## config.mk

```make
export PLATFORM = ihp-sg13g2
export DESIGN_NAME = wdt_power_ctrl
export DESIGN_NICKNAME = d
export VERILOG_FILES = /design/src/rtl/wdt_power_ctrl.sv
export SDC_FILE = /design/constraint.sdc
export NUM_CORES = 1
export LEC_CHECK = 0
export ABC_AREA = 1
export BUFFER_PORTS_ARGS = -buffer_cell sg13g2_buf_2
export CAP_MARGIN = 0
export CELL_PAD_IN_SITES_DETAIL_PLACEMENT = 1
export CELL_PAD_IN_SITES_GLOBAL_PLACEMENT = 1
export CORE_UTILIZATION = 48
export DETAILED_ROUTE_END_ITERATION = 8
export PLACE_DENSITY_LB_ADDON = 0.1
export SLEW_MARGIN = 20
export SYNTH_ARGS = -nofsm -noshare
export SYNTH_HDL_FRONTEND = slang
export SYNTH_SLANG_ARGS = --single-unit
```

## constraint.sdc

```tcl
create_clock -name clk -period 1.98 [get_ports clk]
set_input_delay 0.297 -clock clk [delete_from_list [all_inputs] [get_ports clk]]
set_output_delay 0.297 -clock clk [all_outputs]
set_load 0.02 [all_outputs]
```

## src/rtl/wdt_power_ctrl.sv

```systemverilog
// Watchdog timer and power-down controller for the PIC16F core.
// Times the watchdog, executes the CLRWDT/SLEEP side effects, drives the
// status register TO/PD write ports, requests a core reset on a run-mode
// watchdog overflow and wakes the core from sleep.
module wdt_power_ctrl #(
    parameter int TICK_BITS = 8
) (
    input  logic       clk,
    input  logic       rst,
    input  logic       wdt_en,
    input  logic       psa,
    input  logic [2:0] ps,
    input  logic       clrwdt,
    input  logic       sleep,
    input  logic       wake_evt,
    output logic       n_to_wr_en,
    output logic       n_to_in,
    output logic       n_pd_wr_en,
    output logic       n_pd_in,
    output logic       sleeping,
    output logic       wdt_reset,
    output logic       wake
);

    typedef enum logic [1:0] {
        ST_RUN     = 2'd0,
        ST_SLEEP   = 2'd1,
        ST_WDT_RST = 2'd2,
        ST_TO_FIX  = 2'd3
    } state_t;

    state_t               state_r;
    logic [TICK_BITS-1:0] base_r;
    logic [TICK_BITS-1:0] base_nxt_s;
    logic [7:0]           pre_r;
    logic [7:0]           pre_nxt_s;
    logic                 base_max_s;
    logic                 pre_hit_s;
    logic                 timeout_s;
    logic                 clear_s;
    logic                 hold_s;

    // Terminal prescaler count for a 1:2^ps ratio.
    function automatic logic [7:0] ps_limit(input logic [2:0] ps_v);
        return (8'd1 << ps_v) - 8'd1;
    endfunction

    assign base_max_s = &base_r;
    assign pre_hit_s  = (pre_r == ps_limit(ps));
    assign timeout_s  = wdt_en & base_max_s & (~psa | pre_hit_s);

    // Next counter values: hold at zero outside RUN/SLEEP, clear on any clearing event.
    always_comb begin
        base_nxt_s = {TICK_BITS{1'b0}};
        pre_nxt_s  = 8'd0;
        clear_s    = 1'b0;
        hold_s     = ~wdt_en;
        case (state_r)
            ST_RUN:   clear_s = sleep | clrwdt | timeout_s;
            ST_SLEEP: clear_s = timeout_s | wake_evt;
            default:  hold_s  = 1'b1;
        endcase
        if (hold_s || clear_s) begin
            base_nxt_s = {TICK_BITS{1'b0}};
            pre_nxt_s  = 8'd0;
        end else begin
            base_nxt_s = base_r + TICK_BITS'(1);
            if (psa && base_max_s) begin
                pre_nxt_s = pre_r + 8'd1;
            end else begin
                pre_nxt_s = pre_r;
            end
        end
    end

    // Watchdog base counter and prescaler registers.
    always_ff @(posedge clk) begin
        if (rst) begin
            base_r <= {TICK_BITS{1'b0}};
            pre_r  <= 8'd0;
        end else begin
            base_r <= base_nxt_s;
            pre_r  <= pre_nxt_s;
        end
    end

    // Control FSM with registered status writes, halt, reset and wake outputs.
    always_ff @(posedge clk) begin
        if (rst) begin
            state_r    <= ST_RUN;
            n_to_wr_en <= 1'b0;
            n_to_in    <= 1'b0;
            n_pd_wr_en <= 1'b0;
            n_pd_in    <= 1'b0;
            sleeping   <= 1'b0;
            wdt_reset  <= 1'b0;
            wake       <= 1'b0;
        end else begin
            n_to_wr_en <= 1'b0;
            n_to_in    <= 1'b0;
            n_pd_wr_en <= 1'b0;
            n_pd_in    <= 1'b0;
            wdt_reset  <= 1'b0;
            wake       <= 1'b0;
            case (state_r)
                ST_RUN: begin
                    if (sleep) begin
                        state_r    <= ST_SLEEP;
                        sleeping   <= 1'b1;
                        n_to_wr_en <= 1'b1;
                        n_to_in    <= 1'b1;
                        n_pd_wr_en <= 1'b1;
                        n_pd_in    <= 1'b0;
                    end else if (clrwdt) begin
                        n_to_wr_en <= 1'b1;
                        n_to_in    <= 1'b1;
                        n_pd_wr_en <= 1'b1;
                        n_pd_in    <= 1'b1;
                    end else if (timeout_s) begin
                        state_r   <= ST_WDT_RST;
                        wdt_reset <= 1'b1;
                    end else begin
                        state_r <= ST_RUN;
                    end
                end
                ST_SLEEP: begin
                    // A watchdog overflow in sleep is a wake-up, not a reset.
                    if (timeout_s) begin
                        state_r    <= ST_RUN;
                        sleeping   <= 1'b0;
                        wake       <= 1'b1;
                        n_to_wr_en <= 1'b1;
                        n_to_in    <= 1'b0;
                    end else if (wake_evt) begin
                        state_r  <= ST_RUN;
                        sleeping <= 1'b0;
                        wake     <= 1'b1;
                    end else begin
                        state_r <= ST_SLEEP;
                    end
                end
                ST_WDT_RST: begin
                    // TO is written after the core reset so it outlives the status reset value.
                    state_r    <= ST_TO_FIX;
                    n_to_wr_en <= 1'b1;
                    n_to_in    <= 1'b0;
                end
                ST_TO_FIX: begin
                    state_r <= ST_RUN;
                end
                default: begin
                    state_r  <= ST_RUN;
                    sleeping <= 1'b0;
                end
            endcase
        end
    end

endmodule
```

## ihp-sg13g2_excerpts/config.mk

```make
# From ihp-sg13g2/config.mk (excerpt)
# The design's config.mk overrides what is set with ?=.
export DONT_USE_CELLS += \
sg13g2_lgcp_1 \
sg13g2_sighold \
sg13g2_slgcp_1 \
sg13g2_dfrbp_2
export IO_PLACER_V ?= Metal2
export IO_PLACER_H ?= Metal3
export MIN_ROUTING_LAYER    ?= Metal2
export MAX_ROUTING_LAYER    ?= Metal5
```

## ihp-sg13g2_excerpts/tech.lef

```lef
# From ihp-sg13g2/lef/sg13g2_tech.lef (excerpt)
LAYER Metal2
  TYPE ROUTING ;
  DIRECTION VERTICAL ;
  PITCH 0.48 ;
  WIDTH 0.20 ;
END Metal2
LAYER Metal3
  TYPE ROUTING ;
  DIRECTION HORIZONTAL ;
  PITCH 0.42 ;
  WIDTH 0.20 ;
END Metal3
LAYER Metal4
  TYPE ROUTING ;
  DIRECTION VERTICAL ;
  PITCH 0.48 ;
  WIDTH 0.20 ;
END Metal4
LAYER Metal5
  TYPE ROUTING ;
  DIRECTION HORIZONTAL ;
  PITCH 0.42 ;
  WIDTH 0.20 ;
END Metal5
# From ihp-sg13g2/lef/sg13g2_stdcell.lef (excerpt)
SITE CoreSite
  CLASS CORE ;
  SIZE 0.48 BY 3.78 ;
END CoreSite
```

## ihp-sg13g2_excerpts/setRC.tcl

```tcl
# From ihp-sg13g2/setRC.tcl (excerpt)
# kohm/um and pF/um, for estimates until the routed wires are extracted.
set_layer_rc -layer Metal2 -resistance 2.53519E-03 -capacitance 1.69121E-04
set_layer_rc -layer Metal3 -resistance 1.54329E-03 -capacitance 1.82832E-04
set_layer_rc -layer Metal4 -resistance 6.31424E-04 -capacitance 1.66454E-04
set_layer_rc -layer Metal5 -resistance 6.84051E-04 -capacitance 8.57431E-05
set_wire_rc -signal -resistance 2.07259E-03 -capacitance 1.73072E-04
set_wire_rc -clock -resistance 2.48603E-03 -capacitance 1.44812E-04
```

## ihp-sg13g2_excerpts/cells.lib

```liberty
/* Excerpt of the cell library that the flow read, with its values unchanged. It holds, for a
   selection of cell families, the type with the most total area after synthesis of run 1. It also
   covers part of the worst setup path after synthesis of run 1. Some of that path's arcs have their
   delay table, with only the index points near the path's slews and loads. The other tables are
   samples, cut to their first index points. Everything else is left out. */
/* ihp-sg13g2/lib/sg13g2_stdcell_typ_1p20V_25C.lib */
library (sg13g2_stdcell_typ_1p20V_25C) {
  delay_model : table_lookup;
  capacitive_load_unit (1,pf);
  leakage_power_unit : "1pW";
  time_unit : "1ns";
  voltage_unit : "1V";
  nom_temperature : 25;
  nom_voltage : 1.2;
  operating_conditions (sg13g2_stdcell_typ_1p20V_25C) {
    process : 1;
    temperature : 25;
    voltage : 1.2;
  }
  power_lut_template (POWER_7x7ds1) {
    variable_1 : input_transition_time;
    variable_2 : total_output_net_capacitance;
  }
  lu_table_template (TIMING_DELAY_7x7ds1) {
    variable_1 : input_net_transition;
    variable_2 : total_output_net_capacitance;
  }
  power_lut_template (passive_POWER_7x1ds1) {
    variable_1 : input_transition_time;
  }
  cell (sg13g2_a21oi_1) {
    area : 9.072;
    cell_leakage_power : 114.477;
    pin (Y) {
      direction : "output";
      function : "!((A1*A2)+B1)";
    }
    pin (A1) {
      direction : "input";
      capacitance : 0.00301392;
    }
    pin (A2) {
      direction : "input";
      capacitance : 0.00304949;
    }
    pin (B1) {
      direction : "input";
      capacitance : 0.00287829;
    }
  }
  cell (sg13g2_a21oi_2) {
    area : 14.5152;
    pin (Y) {
      direction : "output";
      function : "!((A1*A2)+B1)";
      timing () {
        related_pin : "A1";
        timing_sense : negative_unate;
        timing_type : combinational;
        cell_rise (TIMING_DELAY_7x7ds1) {
          index_1 ("0.0186, 0.0966");
          index_2 ("0.001, 0.0468, 0.078");
          values ( \
            "0.0426892, 0.17852, 0.269002", \
            "0.0672979, 0.210893, 0.301835" \
          );
        }
      }
    }
    pin (A1) {
      direction : "input";
      capacitance : 0.00581304;
    }
    pin (A2) {
      direction : "input";
      capacitance : 0.00608028;
    }
    pin (B1) {
      direction : "input";
      capacitance : 0.00564011;
    }
  }
  cell (sg13g2_and2_1) {
    area : 9.072;
    pin (X) {
      direction : "output";
      function : "(A*B)";
      timing () {
        related_pin : "A";
        timing_sense : positive_unate;
        timing_type : combinational;
        cell_rise (TIMING_DELAY_7x7ds1) {
          index_1 ("0.0186, 0.0966");
          index_2 ("0.001, 0.0234");
          values ( \
            "0.0662975, 0.135082", \
            "0.0984872, 0.168245" \
          );
        }
      }
    }
    pin (A) {
      direction : "input";
      capacitance : 0.00254256;
    }
    pin (B) {
      direction : "input";
      capacitance : 0.00253612;
    }
  }
  cell (sg13g2_dfrbpq_1) {
    area : 48.9888;
    cell_leakage_power : 510.516;
    pin (Q) {
      direction : "output";
      function : "IQ";
      timing () {
        related_pin : "CLK";
        timing_sense : non_unate;
        timing_type : rising_edge;
        cell_rise (TIMING_DELAY_7x7ds1) {
          index_1 ("0.0186, 0.0966");
          index_2 ("0.001, 0.0234");
          values ( \
            "0.156312, 0.221556", \
            "0.193883, 0.259702" \
          );
        }
      }
    }
    pin (CLK) {
      direction : "input";
      capacitance : 0.00276968;
      internal_power () {
        rise_power (passive_POWER_7x1ds1) {
          index_1 ("0.0186, 0.0966, 0.174");
          values ( \
            "0.0110468, 0.0106605, 0.0106869" \
          );
        }
      }
    }
    pin (D) {
      direction : "input";
      capacitance : 0.00141962;
    }
    pin (RESET_B) {
      direction : "input";
      capacitance : 0.00508666;
    }
    ff (IQ,IQN) {
      clear : "RESET_B'";
      clocked_on : "CLK";
      next_state : "D";
    }
  }
  cell (sg13g2_nand2_1) {
    area : 7.2576;
    cell_leakage_power : 81.2456;
    pin (Y) {
      direction : "output";
      function : "!(A*B)";
    }
    pin (A) {
      direction : "input";
      capacitance : 0.00288593;
    }
    pin (B) {
      direction : "input";
      capacitance : 0.00297812;
    }
  }
  cell (sg13g2_nand3_1) {
    area : 9.072;
    pin (Y) {
      direction : "output";
      function : "!(A*B*C)";
      timing () {
        related_pin : "A";
        timing_sense : negative_unate;
        timing_type : combinational;
        cell_fall (TIMING_DELAY_7x7ds1) {
          index_1 ("0.0186, 0.0966, 0.174");
          index_2 ("0.001, 0.0234");
          values ( \
            "0.0439296, 0.180243", \
            "0.0694206, 0.217081", \
            "0.0856332, 0.252329" \
          );
        }
      }
    }
    pin (A) {
      direction : "input";
      capacitance : 0.00287977;
    }
    pin (B) {
      direction : "input";
      capacitance : 0.00300949;
    }
    pin (C) {
      direction : "input";
      capacitance : 0.00297917;
    }
  }
  cell (sg13g2_nor2_2) {
    area : 10.8864;
    pin (Y) {
      direction : "output";
      function : "!(A+B)";
      timing () {
        related_pin : "B";
        timing_sense : negative_unate;
        timing_type : combinational;
        cell_rise (TIMING_DELAY_7x7ds1) {
          index_1 ("0.0186, 0.0966, 0.174");
          index_2 ("0.001, 0.0234");
          values ( \
            "0.0310609, 0.0993172", \
            "0.0515849, 0.133242", \
            "0.062146, 0.161613" \
          );
        }
      }
    }
    pin (A) {
      direction : "input";
      capacitance : 0.00580332;
    }
    pin (B) {
      direction : "input";
      capacitance : 0.00560432;
    }
  }
  cell (sg13g2_nor3_1) {
    area : 9.072;
    cell_leakage_power : 95.0841;
    pin (Y) {
      direction : "output";
      function : "!(A+B+C)";
      internal_power () {
        related_pin : "C";
        rise_power (POWER_7x7ds1) {
          index_1 ("0.0186, 0.0966, 0.174");
          index_2 ("0.001, 0.0234, 0.039");
          values ( \
            "0.00333837, 0.00370559, 0.00369836", \
            "0.00318666, 0.00346449, 0.00348144", \
            "0.00331901, 0.00340182, 0.00341942" \
          );
        }
      }
    }
    pin (A) {
      direction : "input";
      capacitance : 0.00301098;
    }
    pin (B) {
      direction : "input";
      capacitance : 0.00302226;
    }
    pin (C) {
      direction : "input";
      capacitance : 0.00289876;
    }
  }
  cell (sg13g2_xnor2_1) {
    area : 14.5152;
    cell_leakage_power : 194.767;
    pin (Y) {
      direction : "output";
      function : "!(A^B)";
    }
    pin (A) {
      direction : "input";
      capacitance : 0.00562179;
    }
    pin (B) {
      direction : "input";
      capacitance : 0.00508831;
    }
  }
}
```

# Cells and area after synthesis of run 1, for the excerpt's cell types

Instances and area:

| cell             | count | area of all instances (sq um) |
|---|---|---|
| dfrbpq_1         | 24    | 1175.7 |
| nor3_1           | 20    | 181.4 |
| nand2_1          | 23    | 166.9 |
| xnor2_1          | 11    | 159.7 |
| nand3_1          | 12    | 108.9 |
| a21oi_1          | 11    | 99.8 |
| a21oi_2          | 1     | 14.5 |
| nor2_2           | 1     | 10.9 |
| and2_1           | 1     | 9.1 |
| other types (13) | 57    | 460.9 |
| total            | 161   | 2387.8 |

# Slew, load and delay along the worst setup path after synthesis of run 1

Ideal clock, no wire load.

Kind: flip-flop to flip-flop
Launch clock arrival: 0.0000 ns

Arcs:

| cell     | arc      | edges        | slew at the input (ns) | fanout | output load (pF) | cell delay (ns) | arrival at the output (ns) |
|---|---|---|---|---|---|---|---|
| dfrbpq_1 | CLK to Q | rise to rise | 0.0000                 | 3      | 0.0143           | 0.1860          | 0.1860 |
| nand2_2  | A to Y   | rise to fall | 0.0682                 | 2      | 0.0105           | 0.0647          | 0.2508 |
| nor2_2   | B to Y   | fall to rise | 0.0516                 | 2      | 0.0108           | 0.0721          | 0.3228 |
| nand2_2  | A to Y   | rise to fall | 0.0671                 | 2      | 0.0106           | 0.0645          | 0.3873 |
| nor2b_2  | A to Y   | fall to rise | 0.0516                 | 3      | 0.0110           | 0.0706          | 0.4579 |
| nand3_1  | A to Y   | rise to fall | 0.0682                 | 4      | 0.0162           | 0.1575          | 0.6153 |
| nor3_2   | C to Y   | fall to rise | 0.1580                 | 3      | 0.0122           | 0.1360          | 0.7514 |
| nand2_2  | B to Y   | rise to fall | 0.1297                 | 4      | 0.0146           | 0.0988          | 0.8502 |
| a21oi_2  | A1 to Y  | fall to rise | 0.0659                 | 9      | 0.0325           | 0.1542          | 1.0044 |
| buf_8    | A to X   | rise to rise | 0.1593                 | 10     | 0.0299           | 0.1253          | 1.1297 |
| and2_1   | A to X   | rise to rise | 0.0347                 | 1      | 0.0014           | 0.0742          | 1.2039 |

Arrival time: 1.2039 ns
Required time: 1.8640 ns
Setup slack: 0.6601 ns

==> metrics.md, run 1 <==
| Metric | Value |
|---|---|
| Result of the run | `finished clean` |
| Final Slew Violations | `0` |
| # hold bufs at CTS | `0` |
| Post-synth top flop | `dfrbpq_1` |
| TritonRoute pass-1 iters | `4` |
| Most common cell in the synthesized netlist | `dfrbpq_1` |
| Hold Crit Start | `rst` |
| Synthesized area per cell | `14.8 um^2` |
| Most frequent cells after synthesis | `24 x dfrbpq_1, 23 x nand2_1, 20 x nor3_1` |
| Die area | `11,100 um^2` |
| Taps Inserted | `0` |
| # DRC | `0` |
| Logic gate share of total power | `7.6%` |
| Final clock skew | `0.00480 ns` |
| Type of the worst setup path | `reg2reg` |
| Critical R2R Capture | `base_r[3]$_SDFF_PP0_` |
| RSZ-0062 raised after global routing | `false` |
| Initial core utilization | `50.1%` |
| PwrDens | `341 nW/um^2` |
| Actual slew at the worst max-slew pin | `0.194 ns` |
| CP arrival | `1.69 ns` |
| Final min period | `1.62 ns` |
| Worst skew pair latency | `0.19 ns` |
| CTS max path bufs | `2` |
| Internal power | `0.786 mW` |
| First-pass GRT wire length | `6980 um` |
| Synth top area cells | `dfrbpq_1 49%, nor3_1 7.6%, nand2_1 7.0%` |
| Total wire length | `4050 um` |
| DRT iter0 DRCs | `34` |
| Biggest area consumer among synthesized cells | `dfrbpq_1` |
| Vias in the first global route | `1,223` |
| Fin. Hold Viols | `0` |
| Hold endpoint | `n_pd_in$_SDFF_PP0_` |
| Vert. Die Dim | `106 um` |
| Layout cell share with drive strength beyond 1 | `14.1%` |
| Reg power frac | `71.7%` |
| CTS root buffer | `buf_4` |
| Overall power | `0.941 mW` |
| Max-fanout violation count | `0` |
| Synth cell types | `22` |
| Total clock sinks | `24` |
| Crit. End Element | `flop` |
| Crit path max fanout | `8` |
| Via-to-Cell Ratio | `5.30` |
| Setup bufs post-CTS | `0` |
| Worst vdd ir | `0.00264 V` |
| DR WL/cell | `19.7 um` |
| Remaining Overflow, GRT | `0` |
| DIE WIDTH | `106 um` |
| Core Area | `4770 um^2` |
| Rel. slew slack | `92.3%` |
| Max Fclk | `618 MHz` |
| IO buf count | `16` |
| R2R depth | `10` |
| Register area share after synthesis | `49.2%` |
| Clock slew at reported path FFs | `0.04 ns` |
| CTS tree | `built` |
| Final Net Count | `218` |
| Detailed Place HPWL | `3260 um` |
| CP startpoint kind | `flop` |
| Hold depth | `2` |
| H-tree levels | `2` |
| # setup viols final | `0` |
| R2R setup slack | `0.36 ns` |
| Post-synthesis instance total | `161` |
| Period utilisation layout | `81.7%` |
| Largest net degree at the start of global routing | `9` |
| TNS Setup | `0 ns` |
| Worst min path class | `in2reg` |
| Io pins | `17` |
| PostCTS Resize Cnt | `0` |
| Leak Pwr | `110 nW` |
| YS warnings | `1` |
| Sw frac | `16.5%` |
| Synth top area share | `49.2%` |
| Gr usage total | `5.73%` |
| Sw Pwr | `0.155 mW` |
| Area grow syn2layout | `15.6%` |
| Number of antenna-violating nets in the routed design | `0` |
| Worst reg2reg startpoint | `base_r[0]$_SDFF_PP0_` |
| Worst path required time | `2.05 ns` |
| Routed via count | `1,091` |
| #FFs+latches synth | `24` |
| Clock power frac | `20.8%` |
| # Max-Cap Violations | `0` |
| CTS buffer count | `5` |
| Final Wtd Congestion | `0.462` |
| Row count | `18` |
| Ant diodes | `0` |
| Initial antenna violation count | `0` |
| Cell area after synthesis | `2390 um^2` |
logic make-up (layout without fill, tap and decap cells):
kind of cell,count (synthesis),count (layout),synth area share [%]
compound gates,17,17,6.69
flops,24,24,49.2
simple gates,86,86,30.5
buf+inv,21,43,5.93
xor+xnor,12,12,7.29
other cells,1,24,0.304
power by group through the flow:
stage / Sequential (mW) / Combinational, mW / Clock (mW)
after global routing: 0.675 / 0.0806 / 0.221
after CTS: 0.675 / 0.0710 / 0.200
after detailed placement: 0.683 / 0.0704 / 0
after floorplan: 0.688 / 0.0409 / 0
final: 0.675 / 0.0712 / 0.195
after global placement: 0.683 / 0.0683 / 0
final cells by class:
class                      instances  area, um^2
clock buffer                       5        72.6
fill                             350        2010
inverter                          17        92.5
multi-input combinational        115        1060
sequential                        24        1180
tie                               24         174
timing repair buffer              21         181
cell usage in the layout, fill, tap and decap left out:
| master | n |
|---|---|
| a21oi_1 | 11 |
| a21oi_2 | 1 |
| and2_1 | 1 |
| buf_1 | 5 |
| buf_2 | 16 |
| buf_4 | 5 |
| dfrbpq_1 | 24 |
| inv_1 | 17 |
| nand2_1 | 23 |
| nand2_2 | 4 |
| nand2b_1 | 5 |
| nand3_1 | 12 |
| nor2_1 | 16 |
| nor2_2 | 1 |
| nor2b_1 | 2 |
| nor2b_2 | 1 |
| nor3_1 | 20 |
| nor3_2 | 1 |
| o21ai_1 | 5 |
| tiehi | 24 |
| xnor2_1 | 11 |
| xor2_1 | 1 |
worst max-delay path by stage:
stage	startpoint	endpoint	slack, ns	cells after the start
3_3_place_gp	ps[0]	pre_r[0]$_SDFFE_PP0P_	0.47	14
5_1_grt	base_r[0]$_SDFF_PP0_	base_r[6]$_SDFF_PP0_	0.17	10
4_1_cts	base_r[0]$_SDFF_PP0_	base_r[3]$_SDFF_PP0_	0.37	10
3_5_place_dp	base_r[0]$_SDFF_PP0_	base_r[3]$_SDFF_PP0_	0.38	10
6_report	base_r[0]$_SDFF_PP0_	base_r[3]$_SDFF_PP0_	0.36	10
2_1_floorplan	base_r[0]$_SDFF_PP0_	wake$_SDFF_PP0_	0.66	10
stage by stage:
| stage | instance area (um^2) | std cells | hold WS [ns] | util (%) | setup WS, ns |
|---|---|---|---|---|---|
| 4_1_cts | 2760 | 206 | 0.242 | 57.9 | 0.367 |
| 6_report | 2760 | 206 | 0.248 | 57.9 | 0.362 |
| 5_1_grt | 2760 | 206 | 0.238 | 57.9 | 0.171 |
| 3_5_place_dp | 2690 | 201 | 0.314 | 56.4 | 0.380 |
| 2_1_floorplan | 2550 | 184 | 0.274 | - | 0.660 |
| 3_3_place_gp | 2690 | 201 | 0.285 | 56.4 | 0.469 |
worst max-delay path, cell delays in order (launching register included):
cell and delay [ns]:
dfrbpq_1 0.23, nand2_2 0.08, nor2_2 0.09, nand2_2 0.08
nor2b_2 0.09, nand3_1 0.20, nor3_2 0.17, nand2_2 0.12
a21oi_2 0.16, buf_1 0.20, nor3_1 0.09
per-layer routing:
metal   share of wire (%)  vias up  routed length [um]  GRT usage [%]
Metal1                  -      601                   -              -
Metal2                 56      480                2280           15.2
Metal3                 43       10                1720           8.58
Metal4                1.2        0                  48              0
Metal5                  0        -                   0              0
sequential cells by signal, indices dropped and copies added (netlist names):
signal,flops
wake,1
sleeping,1
state_r,2
base_r,8
n_to_wr_en,1
pre_r,8
n_pd_wr_en,1
n_pd_in,1
wdt_reset,1
Power figures use the tool's default switching activity.
==> inputs of run 2 (changes only) <==
- CORE_UTILIZATION: 48 -> 41
- clock period: 1.98 -> 1.4 ns (I/O delays scaled with it)
==> run 2 against run 1 <==
  * Maximum frequency rose by 19%
  * Largest cell class unchanged
  * Utilization down 1.7 points
  * Sequential share of layout area is 4.0 points lower
==> metrics.md, run 2 (synthesis results as in run 1) <==
| Metric | Value |
|---|---|
| Result of the run | `finished clean` |
| Remaining Overflow, GRT | `0` |
| CTS tree | `built` |
| Vias in the first global route | `1,195` |
| Max-fanout violation count | `0` |
| # setup viols final | `0` |
| Total wire length | `4480 um` |
| Largest net degree at the start of global routing | `9` |
| CTS max path bufs | `2` |
| Post-layout instance area | `3060 um^2` |
| TNS Setup | `0 ns` |
| CP most frequent cell | `nand2_2` |
| Internal power | `1.13 mW` |
| Logic gate share of total power | `9.4%` |
| Final worst slack | `0.0414 ns` |
| Non-Filler Instances | `225` |
| CP Cell Sequence | `nand2_2, nor2_2, nand2_2, nor2b_2, nand3_1, nor3_2, nand2_2, a21oi_2, buf_2, and2_1` |
| Reg power frac | `70.4%` |
| Slowest stage delay, CP | `0.20 ns` |
| Total clock sinks | `24` |
| Worst min path class | `in2reg` |
| FF/Latch Area | `1180 um^2` |
| Post-Place Cell Area | `2730 um^2` |
| Io pins | `17` |
| Max Fclk | `736 MHz` |
| Area grow syn2layout | `28.2%` |
| Final Wtd Congestion | `0.436` |
| Row count | `19` |
| CTS buffer count | `5` |
| Crit. End Element | `flop` |
| Crit path max-delay cell type | `dfrbpq_2` |
| Routed length on Metal4 | `27 um` |
| Ant diodes | `0` |
| DR WL/cell | `19.9 um` |
| Sw Pwr | `0.228 mW` |
| Layout cell share with drive strength beyond 1 | `24.4%` |
| Area occupied by multi-input gates | `1170 um^2` |
| Dpl cells | `205` |
| Filler cell count | `389` |
| Worst skew pair latency | `0.19 ns` |
| Hold depth | `2` |
| Worst reg2reg startpoint | `base_r[0]$_SDFF_PP0_` |
| DRT iter0 DRCs | `47` |
| Routed Metal3 length | `1700 um` |
| Clock power frac | `20.2%` |
| Crit path max fanout | `5` |
| CP arrival | `1.44 ns` |
| Largest registers | `base_r (8), pre_r (8), state_r (2)` |
| Type of the worst setup path | `reg2reg` |
| RSZ-0062 raised after global routing | `true` |
| R2R depth | `10` |
| IO buf count | `16` |
| Initial core utilization | `43.8%` |
| Final Net Count | `237` |
| Commonest non-fill, non-tap cells in the layout | `24 x tiehi, 22 x nand2_1, 21 x dfrbpq_1, 19 x buf_2` |
| Die area | `12,400 um^2` |
| Worst vdd ir | `0.00453 V` |
| Actual slew at the worst max-slew pin | `0.184 ns` |
| Final clock skew | `0.00598 ns` |
| Initial antenna violation count | `0` |
| Period utilisation layout | `97.0%` |
| Leak Pwr | `136 nW` |
| Via-to-Cell Ratio | `5.12` |
| DIE WIDTH | `111 um` |
| H-tree levels | `2` |
| Detailed Place HPWL | `3290 um` |
| Crit path launch | `base_r[0]$_SDFF_PP0_` |
| Final min period | `1.36 ns` |
| # DRC | `0` |
| Commonest non-fill, non-tap cell in the layout | `tiehi` |
| Worst path required time | `1.48 ns` |
| DR top layer | `Metal4` |
| PwrDens | `443 nW/um^2` |
| Fin. Hold Viols | `0` |
| DP Worst Slack | `-0.0458 ns` |
| Core Area | `5450 um^2` |
| Final Slew Violations | `0` |
| Taps Inserted | `0` |
| Number of antenna-violating nets in the routed design | `0` |
| Sw frac | `16.8%` |
| Routed via count | `1,151` |
| CTS root buffer | `buf_4` |
| First-pass GRT wire length | `6840 um` |
| # hold bufs at CTS | `0` |
| TritonRoute pass-1 iters | `4` |
| Hold Crit Start | `rst` |
| CP startpoint kind | `flop` |
| Gr usage total | `4.94%` |
| Metal2 Routed Length | `2760 um` |
| # Max-Cap Violations | `0` |
| Vert. Die Dim | `111 um` |
| Rel. slew slack | `92.7%` |
| Clock slew at reported path FFs | `0.05 ns` |
[run 2: cell types whose count changed in the layout (fill, tap and decap cells not counted), moves of 2 or more]
cell and delta:
buf_1 +12, buf_8 +2, nor3_2 +13, dfrbpq_1 -3, dfrbpq_2 +3, buf_4 +2
nor3_1 -13, buf_2 +3
[run 2: routing by layer]
layer / up-vias / track usage [%]
Metal4: 0 / 0
Metal2: 498 / 12.9
Metal3: 8 / 7.57
Metal1: 645 / -
Metal5: - / 0
[run 2: layout make-up]
cell class	count	share of cell area [%]
repair buffers	40	12.2
flip-flops and latches	24	38.6
inverters	17	3.02
tie cells	24	5.69
multi-input cells	115	38.2
clock buffers	5	2.37
[run 2: what timing repair did]
action                     in CTS  in global routing
hold endpoints to repair        0                  0
pin swaps                       0                 20
cloned                          0                  0
setup endpoints to repair      15                 18
setup buffers                   3                 12
gates resized for setup         1                 25
[run 2: worst max-delay path, delay by kind of cell, from the launching register on]
family          cells  cell delay (ns)
compound gates      1             0.17
buf+inv             1             0.13
flops               1             0.20
simple gates        8             0.75
[run 2: final timing paths]
kind / endpoint / slack (ns)
setup / recovery: wake$_SDFF_PP0_ / 0.04
hold reg to reg: sleeping$_SDFFE_PP0P_ / 0.30
hold / removal: n_pd_in$_SDFF_PP0_ / 0.17
setup reg to reg: wake$_SDFF_PP0_ / 0.04
[run 2: power by group through the flow]
| stage | registers, mW | clock network, mW | logic [mW] |
|---|---|---|---|
| CTS | 0.954 | 0.285 | 0.103 |
| floorplan | 0.973 | 0 | 0.0578 |
| global placement | 0.966 | 0 | 0.0998 |
| finish | 0.954 | 0.275 | 0.127 |
| global route | 0.954 | 0.313 | 0.141 |
| detailed placement | 0.966 | 0 | 0.103 |
[run 2: through the flow]
stage	total power [mW]	util, %	hold WS (ns)
floorplan	1.03	-	0.266
finish	1.36	56.2	0.170
CTS	1.34	51.9	0.165
detailed placement	1.07	50.1	0.298
global route	1.41	56.2	0.164
global placement	1.07	50.1	0.283
==> inputs of run 3 (changes only) <==
- PLACE_DENSITY: unset -> 0.88
- PLACE_DENSITY_LB_ADDON: 0.1 -> unset
==> run 3 against run 2 <==
  * The run now ends with negative setup slack unresolved
  * Largest cell class unchanged
  * Flip-flop and latch count is the same
  * Design area grew 1.0%
  * Combinational power shrank 8%
==> metrics.md, run 3 (synthesis results as in run 1) <==
| Metric | Value |
|---|---|
| CP startpoint kind | `flop` |
| Max-fanout violation count | `0` |
| Commonest non-fill, non-tap cells in the layout | `32 x buf_1, 24 x tiehi, 22 x nand2_1, 20 x dfrbpq_1` |
| Crit. End Element | `flop` |
| Overall power | `1.35 mW` |
| Rel. slew slack | `92.9%` |
| DR WL/cell | `23.0 um` |
| Final worst slack | `-0.00753 ns` |
| Core Area | `5450 um^2` |
| Layout cell share with drive strength beyond 1 | `19.1%` |
| Remaining Overflow, GRT | `0` |
| Failing checks | `negative setup slack` |
| Via-to-Cell Ratio | `5.45` |
| Crit path max fanout | `4` |
| Worst path required time | `1.45 ns` |
| Final Slew Violations | `0` |
| CP arrival | `1.46 ns` |
| Total clock sinks | `24` |
| Type of the worst setup path | `reg2reg` |
| Cell class contributing the biggest share of worst-path delay | `simple AND/OR/NAND/NOR gates` |
| Final Wtd Congestion | `0.467` |
| Largest net degree at the start of global routing | `9` |
| Routed via count | `1,314` |
| Fin. Hold Viols | `0` |
| Area occupied by multi-input gates | `1090 um^2` |
| Total wire length | `5540 um` |
| Io pins | `17` |
| CTS tree | `built` |
| IO buf count | `16` |
| FF/Latch Area | `1180 um^2` |
| Initial antenna violation count | `0` |
| CTS buffer count | `5` |
| Row count | `19` |
| Dpl cells | `202` |
| Gr usage total | `5.93%` |
| Clock slew at reported path FFs | `0.04 ns` |
| Final clock skew | `0.00260 ns` |
| Leak Pwr | `132 nW` |
| # DRC | `0` |
| Ant diodes | `0` |
| TritonRoute pass-1 iters | `4` |
| DIE WIDTH | `111 um` |
| PwrDens | `437 nW/um^2` |
| Worst Hold Slack | `0.165 ns` |
| Final min period | `1.41 ns` |
| DRT iter0 DRCs | `86` |
| Worst skew pair latency | `0.19 ns` |
| Non-Filler Instances | `241` |
| Actual slew at the worst max-slew pin | `0.177 ns` |
| WP buf/inv | `6` |
| CP Cell Sequence | `nand2_2, nor2_2, nand2_2, nor2b_2, nand3_1, buf_4, buf_1, buf_1, buf_1, buf_1, buf_1, xnor2_1, nor3_1` |
| Taps Inserted | `0` |
| Filler cell count | `401` |
| Max Fclk | `710 MHz` |
| # Max-Cap Violations | `0` |
| H-tree levels | `2` |
| # setup viols final | `2` |
| CTS max path bufs | `2` |
| Result of the run | `complete, but fails checks` |
| Worst vdd ir | `0.00572 V` |
| CP most frequent cell | `buf_1` |
| Initial core utilization | `43.8%` |
| RSZ-0062 raised after global routing | `true` |
| Vert. Die Dim | `111 um` |
| Slowest stage delay, CP | `0.20 ns` |
| First-pass GRT wire length | `8060 um` |
| Number of antenna-violating nets in the routed design | `0` |
| Largest registers | `base_r (8), pre_r (8), state_r (2)` |
| Detailed Place HPWL | `3470 um` |
| Die area | `12,400 um^2` |
| Final Net Count | `253` |
| Worst min path class | `in2reg` |
| Period utilisation layout | `101%` |
| CTS root buffer | `buf_4` |
| Commonest non-fill, non-tap cell in the layout | `buf_1` |
| Vias in the first global route | `1,303` |
| Crit path max-delay cell type | `dfrbpq_2` |
| Area grow syn2layout | `29.5%` |
==> run 3: changes by cell type in the layout (fill, tap and decap cells not counted), sizes merged <==
cell  previous run  this run
buf             45        61
==> run 3: final timing paths <==
path,from,endpoint,slack [ns],depth (start not counted)
max,base_r[0]$_SDFF_PP0_,base_r[7]$_SDFF_PP0_,-0.008,13
min,rst,n_pd_in$_SDFF_PP0_,0.17,2
max reg2reg,base_r[0]$_SDFF_PP0_,base_r[7]$_SDFF_PP0_,-0.008,13
min reg2reg,sleeping$_SDFFE_PP0P_,sleeping$_SDFFE_PP0P_,0.34,2
==> run 3: through the flow <==
| stage | cell area, um^2 | utilization (%) | setup TNS, ns | setup WS, ns |
|---|---|---|---|---|
| finish | 3090 | 56.8 | -0.00987 | -0.00753 |
| global route | 3090 | 56.8 | -2.06 | -0.150 |
| CTS | 2930 | 53.7 | 0 | 0.00448 |
| detailed placement | 2700 | 49.6 | -1.00 | -0.0753 |
| global placement | 2700 | 49.6 | 0 | 0.0155 |
| floorplan | 2550 | - | 0 | 0.0801 |
==> run 3: routing by layer <==
metal   vias up  global-route usage (%)  wire length [um]
Metal1      678                       -                 -
Metal2      598                    17.5              3340
Metal3       38                    7.57              1980
Metal4        0                       0               221
Metal5        -                       0                 0
==> run 3: power by group <==
group          internal [mW]  switching (mW)
Clock                  0.132           0.148
Combinational         0.0394          0.0776
Sequential             0.949         0.00659
Total                   1.12           0.232
==> run 3: final cells by class <==
class                   count  share of cell area [%]
clock buffers               5                    2.35
flip-flops and latches     24                    38.3
tie cells                  24                    5.63
repair buffers             56                    15.6
multi-input cells         115                    35.1
inverters                  17                    3.05
==> run 3: timing repair <==
action	4_1_cts	5_1_grt
pin swaps	4	8
setup buffers	19	17
hold buffers	0	0
setup endpoints to repair	16	22
resized for setup	3	11
